===== src/rtl/sp_ram_arbiter_if.sv =====
// Per-requester command/response bundle for sp_ram_arbiter.
// The master side is the requester; the slave side is the arbiter.
interface sp_ram_arbiter_if #(
  parameter int ADDR_WIDTH = 6,
  parameter int DATA_WIDTH = 64
);
  logic                  valid;
  logic                  ready;
  logic                  we;
  logic [ADDR_WIDTH-1:0] addr;
  logic [DATA_WIDTH-1:0] wdata;
  logic                  resp_valid;
  logic [DATA_WIDTH-1:0] resp_rdata;

  modport master (
    output valid, we, addr, wdata,
    input  ready, resp_valid, resp_rdata
  );

  modport slave (
    input  valid, we, addr, wdata,
    output ready, resp_valid, resp_rdata
  );
endinterface


===== src/rtl/sp_ram_arbiter.sv =====
// Two-requester round-robin arbiter in front of a single-port synchronous RAM.
// Each access takes three cycles: handshake, RAM enable, response.
module sp_ram_arbiter #(
  parameter int ADDR_WIDTH = 6,
  parameter int DATA_WIDTH = 64
) (
  input  logic                  clk,
  input  logic                  rst_n,
  sp_ram_arbiter_if.slave       req0,
  sp_ram_arbiter_if.slave       req1,
  output logic                  ram_cs_n,
  output logic                  ram_we,
  output logic [ADDR_WIDTH-1:0] ram_addr,
  output logic [DATA_WIDTH-1:0] ram_din,
  input  logic [DATA_WIDTH-1:0] ram_dout,
  output logic                  busy
);

  typedef enum logic [1:0] {IDLE, ACCESS, RESP} state_t;

  state_t                state;
  logic                  last_grant;
  logic                  cmd_idx;
  logic                  cmd_we;
  logic [ADDR_WIDTH-1:0] cmd_addr;
  logic [DATA_WIDTH-1:0] cmd_wdata;
  logic                  grant_valid;
  logic                  grant_idx;

  // When both requesters are valid, the one not served last wins.
  // NOTE: every always_comb output gets a default first so no latch is inferred.
  always_comb begin
    grant_valid = 1'b0;
    grant_idx   = 1'b0;
    if (state == IDLE) begin
      grant_valid = req0.valid | req1.valid;
      grant_idx   = (req0.valid && req1.valid) ? ~last_grant : req1.valid;
    end
  end

  assign req0.ready = grant_valid & ~grant_idx;
  assign req1.ready = grant_valid &  grant_idx;

  // NOTE: sequential state uses non-blocking assignments only, so every
  // register samples the pre-edge values of its peers.
  always_ff @(posedge clk or negedge rst_n) begin
    if (!rst_n) begin
      state           <= IDLE;
      last_grant      <= 1'b1;
      cmd_idx         <= 1'b0;
      cmd_we          <= 1'b0;
      cmd_addr        <= '0;
      cmd_wdata       <= '0;
      ram_cs_n        <= 1'b1;
      ram_we          <= 1'b0;
      req0.resp_valid <= 1'b0;
      req1.resp_valid <= 1'b0;
    end else begin
      case (state)
        IDLE: begin
          if (grant_valid) begin
            state      <= ACCESS;
            last_grant <= grant_idx;
            cmd_idx    <= grant_idx;
            cmd_we     <= grant_idx ? req1.we    : req0.we;
            cmd_addr   <= grant_idx ? req1.addr  : req0.addr;
            cmd_wdata  <= grant_idx ? req1.wdata : req0.wdata;
            ram_cs_n   <= 1'b0;
            ram_we     <= grant_idx ? req1.we    : req0.we;
          end
        end
        ACCESS: begin
          state           <= RESP;
          ram_cs_n        <= 1'b1;
          ram_we          <= 1'b0;
          req0.resp_valid <= ~cmd_idx;
          req1.resp_valid <=  cmd_idx;
        end
        RESP: begin
          state           <= IDLE;
          req0.resp_valid <= 1'b0;
          req1.resp_valid <= 1'b0;
        end
        default: state <= IDLE;
      endcase
    end
  end

  assign ram_addr = cmd_addr;
  assign ram_din  = cmd_wdata;
  assign busy     = (state != IDLE);

  // RAM read data arrives registered, i.e. exactly during RESP; writes acknowledge with zero.
  assign req0.resp_rdata = (req0.resp_valid && !cmd_we) ? ram_dout : '0;
  assign req1.resp_rdata = (req1.resp_valid && !cmd_we) ? ram_dout : '0;

endmodule


===== src/flat_wrapper.sv =====
// flat-port wrapper written by rule: the top's interface ports become plain ports
module sp_ram_arbiter_flat 
#(
  parameter int ADDR_WIDTH = 6,
  parameter int DATA_WIDTH = 64
)
  (clk, rst_n, ram_cs_n, ram_we, ram_addr, ram_din, ram_dout, busy, req0_valid, req0_we, req0_addr, req0_wdata, req0_ready, req0_resp_valid, req0_resp_rdata, req1_valid, req1_we, req1_addr, req1_wdata, req1_ready, req1_resp_valid, req1_resp_rdata);
  sp_ram_arbiter_if #(.ADDR_WIDTH(ADDR_WIDTH), .DATA_WIDTH(DATA_WIDTH)) req0_i ();
  sp_ram_arbiter_if #(.ADDR_WIDTH(ADDR_WIDTH), .DATA_WIDTH(DATA_WIDTH)) req1_i ();
  input  logic clk;
  input  logic rst_n;
  output logic ram_cs_n;
  output logic ram_we;
  output logic [ADDR_WIDTH-1:0] ram_addr;
  output logic [DATA_WIDTH-1:0] ram_din;
  input  logic [DATA_WIDTH-1:0] ram_dout;
  output logic busy;
  input wire logic [$bits(req0_i.valid)-1:0] req0_valid;
  input wire logic [$bits(req0_i.we)-1:0] req0_we;
  input wire logic [$bits(req0_i.addr)-1:0] req0_addr;
  input wire logic [$bits(req0_i.wdata)-1:0] req0_wdata;
  output wire logic [$bits(req0_i.ready)-1:0] req0_ready;
  output wire logic [$bits(req0_i.resp_valid)-1:0] req0_resp_valid;
  output wire logic [$bits(req0_i.resp_rdata)-1:0] req0_resp_rdata;
  input wire logic [$bits(req1_i.valid)-1:0] req1_valid;
  input wire logic [$bits(req1_i.we)-1:0] req1_we;
  input wire logic [$bits(req1_i.addr)-1:0] req1_addr;
  input wire logic [$bits(req1_i.wdata)-1:0] req1_wdata;
  output wire logic [$bits(req1_i.ready)-1:0] req1_ready;
  output wire logic [$bits(req1_i.resp_valid)-1:0] req1_resp_valid;
  output wire logic [$bits(req1_i.resp_rdata)-1:0] req1_resp_rdata;
  assign req0_i.valid = req0_valid;
  assign req0_i.we = req0_we;
  assign req0_i.addr = req0_addr;
  assign req0_i.wdata = req0_wdata;
  assign req0_ready = req0_i.ready;
  assign req0_resp_valid = req0_i.resp_valid;
  assign req0_resp_rdata = req0_i.resp_rdata;
  assign req1_i.valid = req1_valid;
  assign req1_i.we = req1_we;
  assign req1_i.addr = req1_addr;
  assign req1_i.wdata = req1_wdata;
  assign req1_ready = req1_i.ready;
  assign req1_resp_valid = req1_i.resp_valid;
  assign req1_resp_rdata = req1_i.resp_rdata;
  sp_ram_arbiter #(.ADDR_WIDTH(ADDR_WIDTH), .DATA_WIDTH(DATA_WIDTH)) u_core (.clk(clk), .rst_n(rst_n), .req0(req0_i), .req1(req1_i), .ram_cs_n(ram_cs_n), .ram_we(ram_we), .ram_addr(ram_addr), .ram_din(ram_din), .ram_dout(ram_dout), .busy(busy));
endmodule

===== config.mk =====
export PLATFORM = ihp-sg13g2
export DESIGN_NAME = sp_ram_arbiter_flat
export DESIGN_NICKNAME = d
export VERILOG_FILES = /design/src/rtl/sp_ram_arbiter_if.sv /design/src/rtl/sp_ram_arbiter.sv /design/src/flat_wrapper.sv
export SDC_FILE = /design/constraint.sdc
export NUM_CORES = 1
export LEC_CHECK = 0
export BUFFER_PORTS_ARGS = -buffer_cell sg13g2_buf_2
export CELL_PAD_IN_SITES_DETAIL_PLACEMENT = 1
export CELL_PAD_IN_SITES_GLOBAL_PLACEMENT = 1
export CORE_ASPECT_RATIO = 0.5
export CORE_MARGIN = 22
export CORE_UTILIZATION = 28
export CTS_BUF_LIST = sg13g2_buf_4
export DETAILED_ROUTE_END_ITERATION = 16
export MAX_ROUTING_LAYER = Metal4
export PLACE_DENSITY_LB_ADDON = 0.3
export SYNTH_ARGS = -nofsm -noshare
export SYNTH_HDL_FRONTEND = slang
export SYNTH_SLANG_ARGS = --single-unit

===== constraint.sdc =====
create_clock -name clk -period 0.8 [get_ports clk]
set_input_delay 0.08 -clock clk [delete_from_list [all_inputs] [get_ports clk]]
set_output_delay 0.08 -clock clk [all_outputs]
set_load 0.02 [all_outputs]

==> results of run 1 <==
registers in the layout, summed over array words and instances, names as in the netlist:
signal / cells
u_core.last_grant: 1
u_core.cmd_we: 1
u_core.ram_cs_n: 1
u_core.ram_din: 64
u_core.cmd_idx: 1
u_core.state: 2
u_core.req1.resp_valid: 1
u_core.req0.resp_valid: 1
u_core.ram_we: 1
u_core.ram_addr: 6
layout make-up:
cell class                 instances  area, um2  share of cell area [%]
multi-input combinational        436       4330                    20.7
timing repair buffer             769      12300                    58.8
clock inverter                    15       81.6                   0.391
inverter                           9       81.6                   0.391
clock buffer                      17        247                    1.18
sequential                        79       3880                    18.5
synth_stat cells (all sizes together):
library cell | number | area, um2
nand4 | 142 | 1550
and2 | 130 | 1180
buf | 79 | 1040
dfrbpq | 79 | 3870
o21ai | 74 | 671
nand3 | 71 | 644
inv | 9 | 61.7
nand2b | 3 | 38.1
nor2b | 3 | 27.2
a22oi | 2 | 21.7
nand2 | 2 | 14.5
nor2 | 2 | 18.1
nor3 | 2 | 18.1
a21o | 1 | 12.7
a21oi | 1 | 9.07
a221oi | 1 | 14.5
and3 | 1 | 12.7
xnor2 | 1 | 14.5
per-layer routing:
layer | wire [um] | up-vias | GRT usage [%]
Metal2 | 34900 | 4742 | 37.9
Metal1 | - | 3702 | -
Metal5 | 0 | - | -
Metal4 | 7800 | 0 | 3.57
Metal3 | 20200 | 739 | 14.7
through the flow:
stage | hold WS [ps] | total power [mW] | instances | setup TNS (ps)
2_1_floorplan | 177 | 15.2 | 603 | -11.1
3_3_place_gp | 272 | 21.0 | 1119 | -8650
3_5_place_dp | 279 | 21.3 | 1120 | -13980
4_1_cts | 0.802 | 27.2 | 1300 | -52070
5_1_grt | 5.73 | 33.6 | 1325 | -80380
6_report | 15.7 | 32.6 | 1325 | -64740
cells by family after synthesis:
logic type             Yosys count  share of synthesized area [%]
AND/OR/NAND/NOR                356                           38.0
flip-flops                      79                           42.0
AO/OA/AOI/OAI                   79                           7.92
XOR/XNOR                         1                          0.158
buffers and inverters           88                           11.9
where the power goes:
group	switching, mW	total, mW	internal [mW]
Combinational	9.26	21.7	12.5
Sequential	0.863	8.86	8.00
Clock	1.17	2.00	0.834
worst min-delay path by stage:
stage | from | endpoint | slack, ps | depth (start not counted)
after floorplan | rst_n | u_core.cmd_idx$_DFFE_PN0P_ | 180 | 0
after global placement | req0_wdata[45] | u_core.ram_din[45]$_DFFE_PN0P_ | 270 | 3
after detailed placement | req0_wdata[61] | u_core.ram_din[61]$_DFFE_PN0P_ | 280 | 3
after CTS | req1_wdata[60] | u_core.ram_din[60]$_DFFE_PN0P_ | 0.8 | 3
after global routing | req0_wdata[6] | u_core.ram_din[6]$_DFFE_PN0P_ | 6 | 3
final | req0_wdata[6] | u_core.ram_din[6]$_DFFE_PN0P_ | 20 | 3
worst min-delay path, stage by stage:
cell     delay (ps)
buf_2            60
nand4_1          50
nand3_1          90
what timing repair did:
action	4_1_cts	5_1_grt
setup buffers	15	23
hold endpoints to repair	69	7
pin swaps	191	121
hold buffers	133	7
gates resized for setup	166	164
endpoints found under the setup margin	206	209
==> impl_metrics.json, run 1 <==
{
  "place_ws_ps": -225,
  "worstMarginPinSlew_ps": 256,
  "critPathArrivalTime_ps": 1180,
  "fillers": 1981,
  "maxCapViolCount": 0,
  "rr_worst_depth": 7,
  "die_w_um": 301,
  "holdCritPathClass": "in -> reg",
  "drv_fanout": 1,
  "drt_iter0_drc": 882,
  "max_freq_ghz": 0.791,
  "ir_worst_vdd_uv": 28700,
  "htree_levels": 4,
  "rrSetupSlack_ps": -310,
  "antenna_found_initial": 0,
  "critical_path_depth": 5,
  "violations": "fanout limit, setup timing",
  "grt_pass1_wl_um": 74700,
  "die-height_um": 172,
  "clock_sinks": 79,
  "grt_pass1_vias": 8320,
  "route.detailed.drc": 0,
  "syn_avg_cell_area_um2": 15.3,
  "coreArea_um2": 32000,
  "initial_core_util_pct": 28.8,
  "routed_wl_um": 63000,
  "power_leakage_nw": 838,
  "cp_num_buf_inv": 3,
  "ys_types": 24,
  "cp_data_required_time_ps": 720,
  "timing.rr.start": "u_core.state[0]$_DFFE_PN0P_",
  "path_class": "reg -> out",
  "layout_commonest_cell": "buf_2",
  "dieArea_um2": 51800,
  "startpoint_type": "flip-flop",
  "power_density_nw_per_um2": 1560,
  "rows": 33,
  "drv_slew": 0,
  "relSlewSlack_pct": 89.8,
  "yosys_warnings": 1,
  "via_per_inst": 6.93,
  "crit_path_end_kind": "primary output",
  "worstPathMaxFanout": 8,
  "io_pins": 415,
  "grt.total_usage_pct": 18.4,
  "nWellTaps": 0,
  "setup_viol": 208,
  "postLayoutSetupSlackWorst_ps": -465,
  "seq_area_frac_synth_pct": 42.0,
  "grt_overflow_total": 0,
  "hpwlAfterDp_um": 35800,
  "clk_pin_slew_ps": 50,
  "synthCells": 603,
  "placed_area_um2": 14500,
  "utilization_pct": 65.4,
  "crit_start": "u_core.req0.resp_valid$_DFFE_PN0P_",
  "crit_chain": "nor2b_2 -> buf_8 -> buf_2 -> and2_1 -> buf_8",
  "slowest_delay_ps": 210,
  "n_antenna_cell": 0,
  "syn_nets": 813,
  "crit_end": "req0_resp_rdata[20]",
  "clk_path_buf_depth": 2,
  "fin_area_um2": 20900,
  "rsz0062_at_grt": "yes",
  "antenna_left": 0,
  "nets": 1522,
  "io_buffers": 414,
  "final_hold_viol_count": 0,
  "final_cell_mix": "332 x buf_2, 166 x buf_8, 142 x nand4_1, 140 x dlygate4sd3_1, 95 x and2_1",
  "fin_crit_ps": 1260,
  "dr.pass1.iters": 5,
  "netlist_area_um2": 9210,
  "crit_slowest_cell": "dfrbpq_1",
  "ys_ff_latch": 79,
  "wl_per_cell_um": 47.5,
  "cpMostUsedCell": "buf_8",
  "grt_max_degree": 17,
  "status": "finished with violations",
  "clock_skew_ps": 16.9,
  "root_buffer": "buf_4",
  "place_congestion": 0.782,
  "worst_path_dominant_cell_family": "buffers and inverters",
  "clk_latency_ps": 320,
  "cts_tree": "built",
  "drive_gt1_share_pct": 47.8,
  "r2r_end": "u_core.ram_din[33]$_DFFE_PN0P_",
  "syn_to_final_growth_pct": 127,
  "vias": 9183,
  "finalCritPeriodShare_pct": 158,
  "cts_buffers": 17
}
No activity file was read; power rests on OpenSTA's default activity.
==> inputs of run 2 (changes only) <==
- CTS_CLUSTER_SIZE: not set -> 8
- MAX_ROUTING_LAYER: Metal4 -> not set
==> run 2 against run 1 <==
The run ends with hold timing, fanout limit, setup timing unresolved. Count of clock-buffer cells in the layout stayed put. Combinational power hardly changed. Sequential cell count stayed put. Final cell count is 0.15% higher. Clock power hardly changed. Wire length is 0.84% lower. Die area stayed put. Worst setup slack better by 24 ps. Global-route usage is 5.2 points lower. Utilization is 0.27 points higher. Hold slack worse by 22 ps. Total power is 0.41% higher. Critical endpoint is now req0_resp_rdata[52]. Largest cell class unchanged. Largest power group unchanged.
==> impl_metrics.json, run 2 (synthesis gave the netlist of run 1 again) <==
{
  "regArea_um2": 3880,
  "setup_viol": 208,
  "largest_reg_flops": 64,
  "hold_ws_ps": -6.32,
  "crit_start": "u_core.req0.resp_valid$_DFFE_PN0P_",
  "violations": "hold timing, fanout limit, setup timing",
  "n_antenna_cell": 0,
  "antenna_left": 0,
  "final_cell_mix": "332 x buf_2, 168 x buf_8, 142 x nand4_1, 140 x dlygate4sd3_1, 95 x and2_1",
  "worstMarginPinSlew_ps": 243,
  "relSlewSlack_pct": 90.3,
  "power_frac_clock_pct": 6.2,
  "initial_core_util_pct": 28.8,
  "worstHoldPathCells": 3,
  "grt_pass1_vias": 8304,
  "die_w_um": 301,
  "status": "finished with violations",
  "grt_overflow_total": 0,
  "syn_to_final_growth_pct": 128,
  "dr_wl_metal3_um": 20000,
  "antenna_found_initial": 0,
  "timing.rr.start": "u_core.state[1]$_DFFE_PN0P_",
  "max_freq_ghz": 0.806,
  "via_per_inst": 6.86,
  "power_density_nw_per_um2": 1560,
  "drv_slew": 0,
  "root_buffer": "buf_4",
  "grt_pass1_wl_um": 74400,
  "cp_data_required_time_ps": 720,
  "wl_metal2_um": 35400,
  "finalCritPeriodShare_pct": 155,
  "r2r_end": "u_core.ram_din[47]$_DFFE_PN0P_",
  "nets": 1524,
  "multiInputGateArea_um2": 4330,
  "vias": 9100,
  "drt_iter0_drc": 840,
  "rrSetupSlack_ps": -320,
  "maxCapViolCount": 0,
  "clk_path_buf_depth": 2,
  "intPower_mw": 21.4,
  "cts_buffers": 17,
  "clock_skew_ps": 8.49,
  "dr.pass1.iters": 5,
  "die-height_um": 172,
  "p_sw_share_pct": 34.6,
  "seqPwrFrac_pct": 27.2,
  "drive_gt1_share_pct": 47.9,
  "fin_crit_ps": 1240,
  "layout_commonest_cell": "buf_2",
  "crit_path_end_kind": "primary output",
  "dieArea_um2": 51800,
  "whs_endpoint": "u_core.ram_din[4]$_DFFE_PN0P_",
  "switching_power_mw": 11.3,
  "nWellTaps": 0,
  "path_class": "reg -> out",
  "rr_worst_depth": 8,
  "fillers": 1990,
  "htree_levels": 4,
  "pwr-share-comb_pct": 66.7,
  "route.detailed.drc": 0,
  "clk_latency_ps": 310,
  "rsz0062_at_grt": "yes",
  "startpoint_type": "flip-flop",
  "place_congestion": 0.621,
  "coreArea_um2": 32000,
  "placed_area_um2": 14500,
  "io_buffers": 414,
  "grt_max_degree": 17,
  "clock_sinks": 79,
  "power_leakage_nw": 831,
  "rows": 33,
  "drv_fanout": 1,
  "worstPathMaxFanout": 8,
  "io_pins": 415,
  "critPathArrivalTime_ps": 1160,
  "clk_pin_slew_ps": 50,
  "dr_wl_metal4_um": 7050,
  "wl_per_cell_um": 47.1,
  "grt.total_usage_pct": 13.2,
  "holdCritPathClass": "in -> reg",
  "cts_tree": "built",
  "fin_area_um2": 21000,
  "routed_wl_um": 62400,
  "hold_path.startpoint": "req0_wdata[4]",
  "postLayoutSetupSlackWorst_ps": -441,
  "hpwlAfterDp_um": 35800,
  "ir_worst_vdd_uv": 24700,
  "final_hold_viol_count": 1
}
run 2: changes by cell type in the layout (fill, tap and decap cells not counted):
cell    delta
buf_8      +2
buf_1      -1
buf_16     +1
run 2: worst max path at each step:
stage | end | cells after the start
4_1_cts | req1_resp_rdata[36] | 6
2_1_floorplan | u_core.last_grant$_DFFE_PN1P_ | 5
3_3_place_gp | u_core.ram_addr[2]$_DFFE_PN0P_ | 6
5_1_grt | req0_resp_rdata[52] | 5
6_report | req0_resp_rdata[52] | 5
3_5_place_dp | u_core.ram_din[21]$_DFFE_PN0P_ | 7
run 2: final cells by class:
class | count | share of cell area (%)
repair buffers | 771 | 59.0
multi-input cells | 436 | 20.6
flip-flops and latches | 79 | 18.5
clock buffers | 17 | 1.18
clock inverters | 15 | 0.389
inverters | 9 | 0.389
run 2: routing by layer:
layer	track usage, %	part of all wire, %	up-vias
Metal4	3.43	11	6
Metal3	14.8	32	660
Metal1	-	-	3704
Metal5	0	0.030	-
Metal2	37.9	57	4730
run 2: power by group through the flow:
stage / sequential (mW) / clock, mW / combinational [mW]
2_1_floorplan: 9.58 / 0 / 5.60
3_3_place_gp: 8.75 / 0 / 12.2
3_5_place_dp: 8.78 / 0 / 12.5
4_1_cts: 8.72 / 1.88 / 16.6
5_1_grt: 8.97 / 2.14 / 22.6
6_report: 8.89 / 2.02 / 21.8
run 2: worst max-delay path, cell delays in order (launching register included):
cell,delay [ps]
dfrbpq_1,200
nor2b_2,150
buf_8,120
buf_2,140
and2_1,120
buf_2,120
run 2: per-stage QoR:
stage          TNS (ps)  power (mW)  utilization, %  worst slack, ps  std cells
3_5_place_dp     -13980        21.3            45.2             -225       1120
4_1_cts          -52070        27.2            59.9             -350       1300
6_report         -62790        32.7            65.7             -441       1327
5_1_grt          -77820        33.7            65.7             -531       1327
2_1_floorplan     -11.1        15.2               -            -11.1        603
3_3_place_gp      -8650        21.0            45.2             -108       1119
run 2: repair_timing:
action,in CTS,in global routing
endpoints found under the setup margin,206,209
hold endpoints to repair,69,7
cloned,0,0
gates resized for setup,166,172
setup buffers,15,26
pin swaps,191,120
hold buffers,133,7
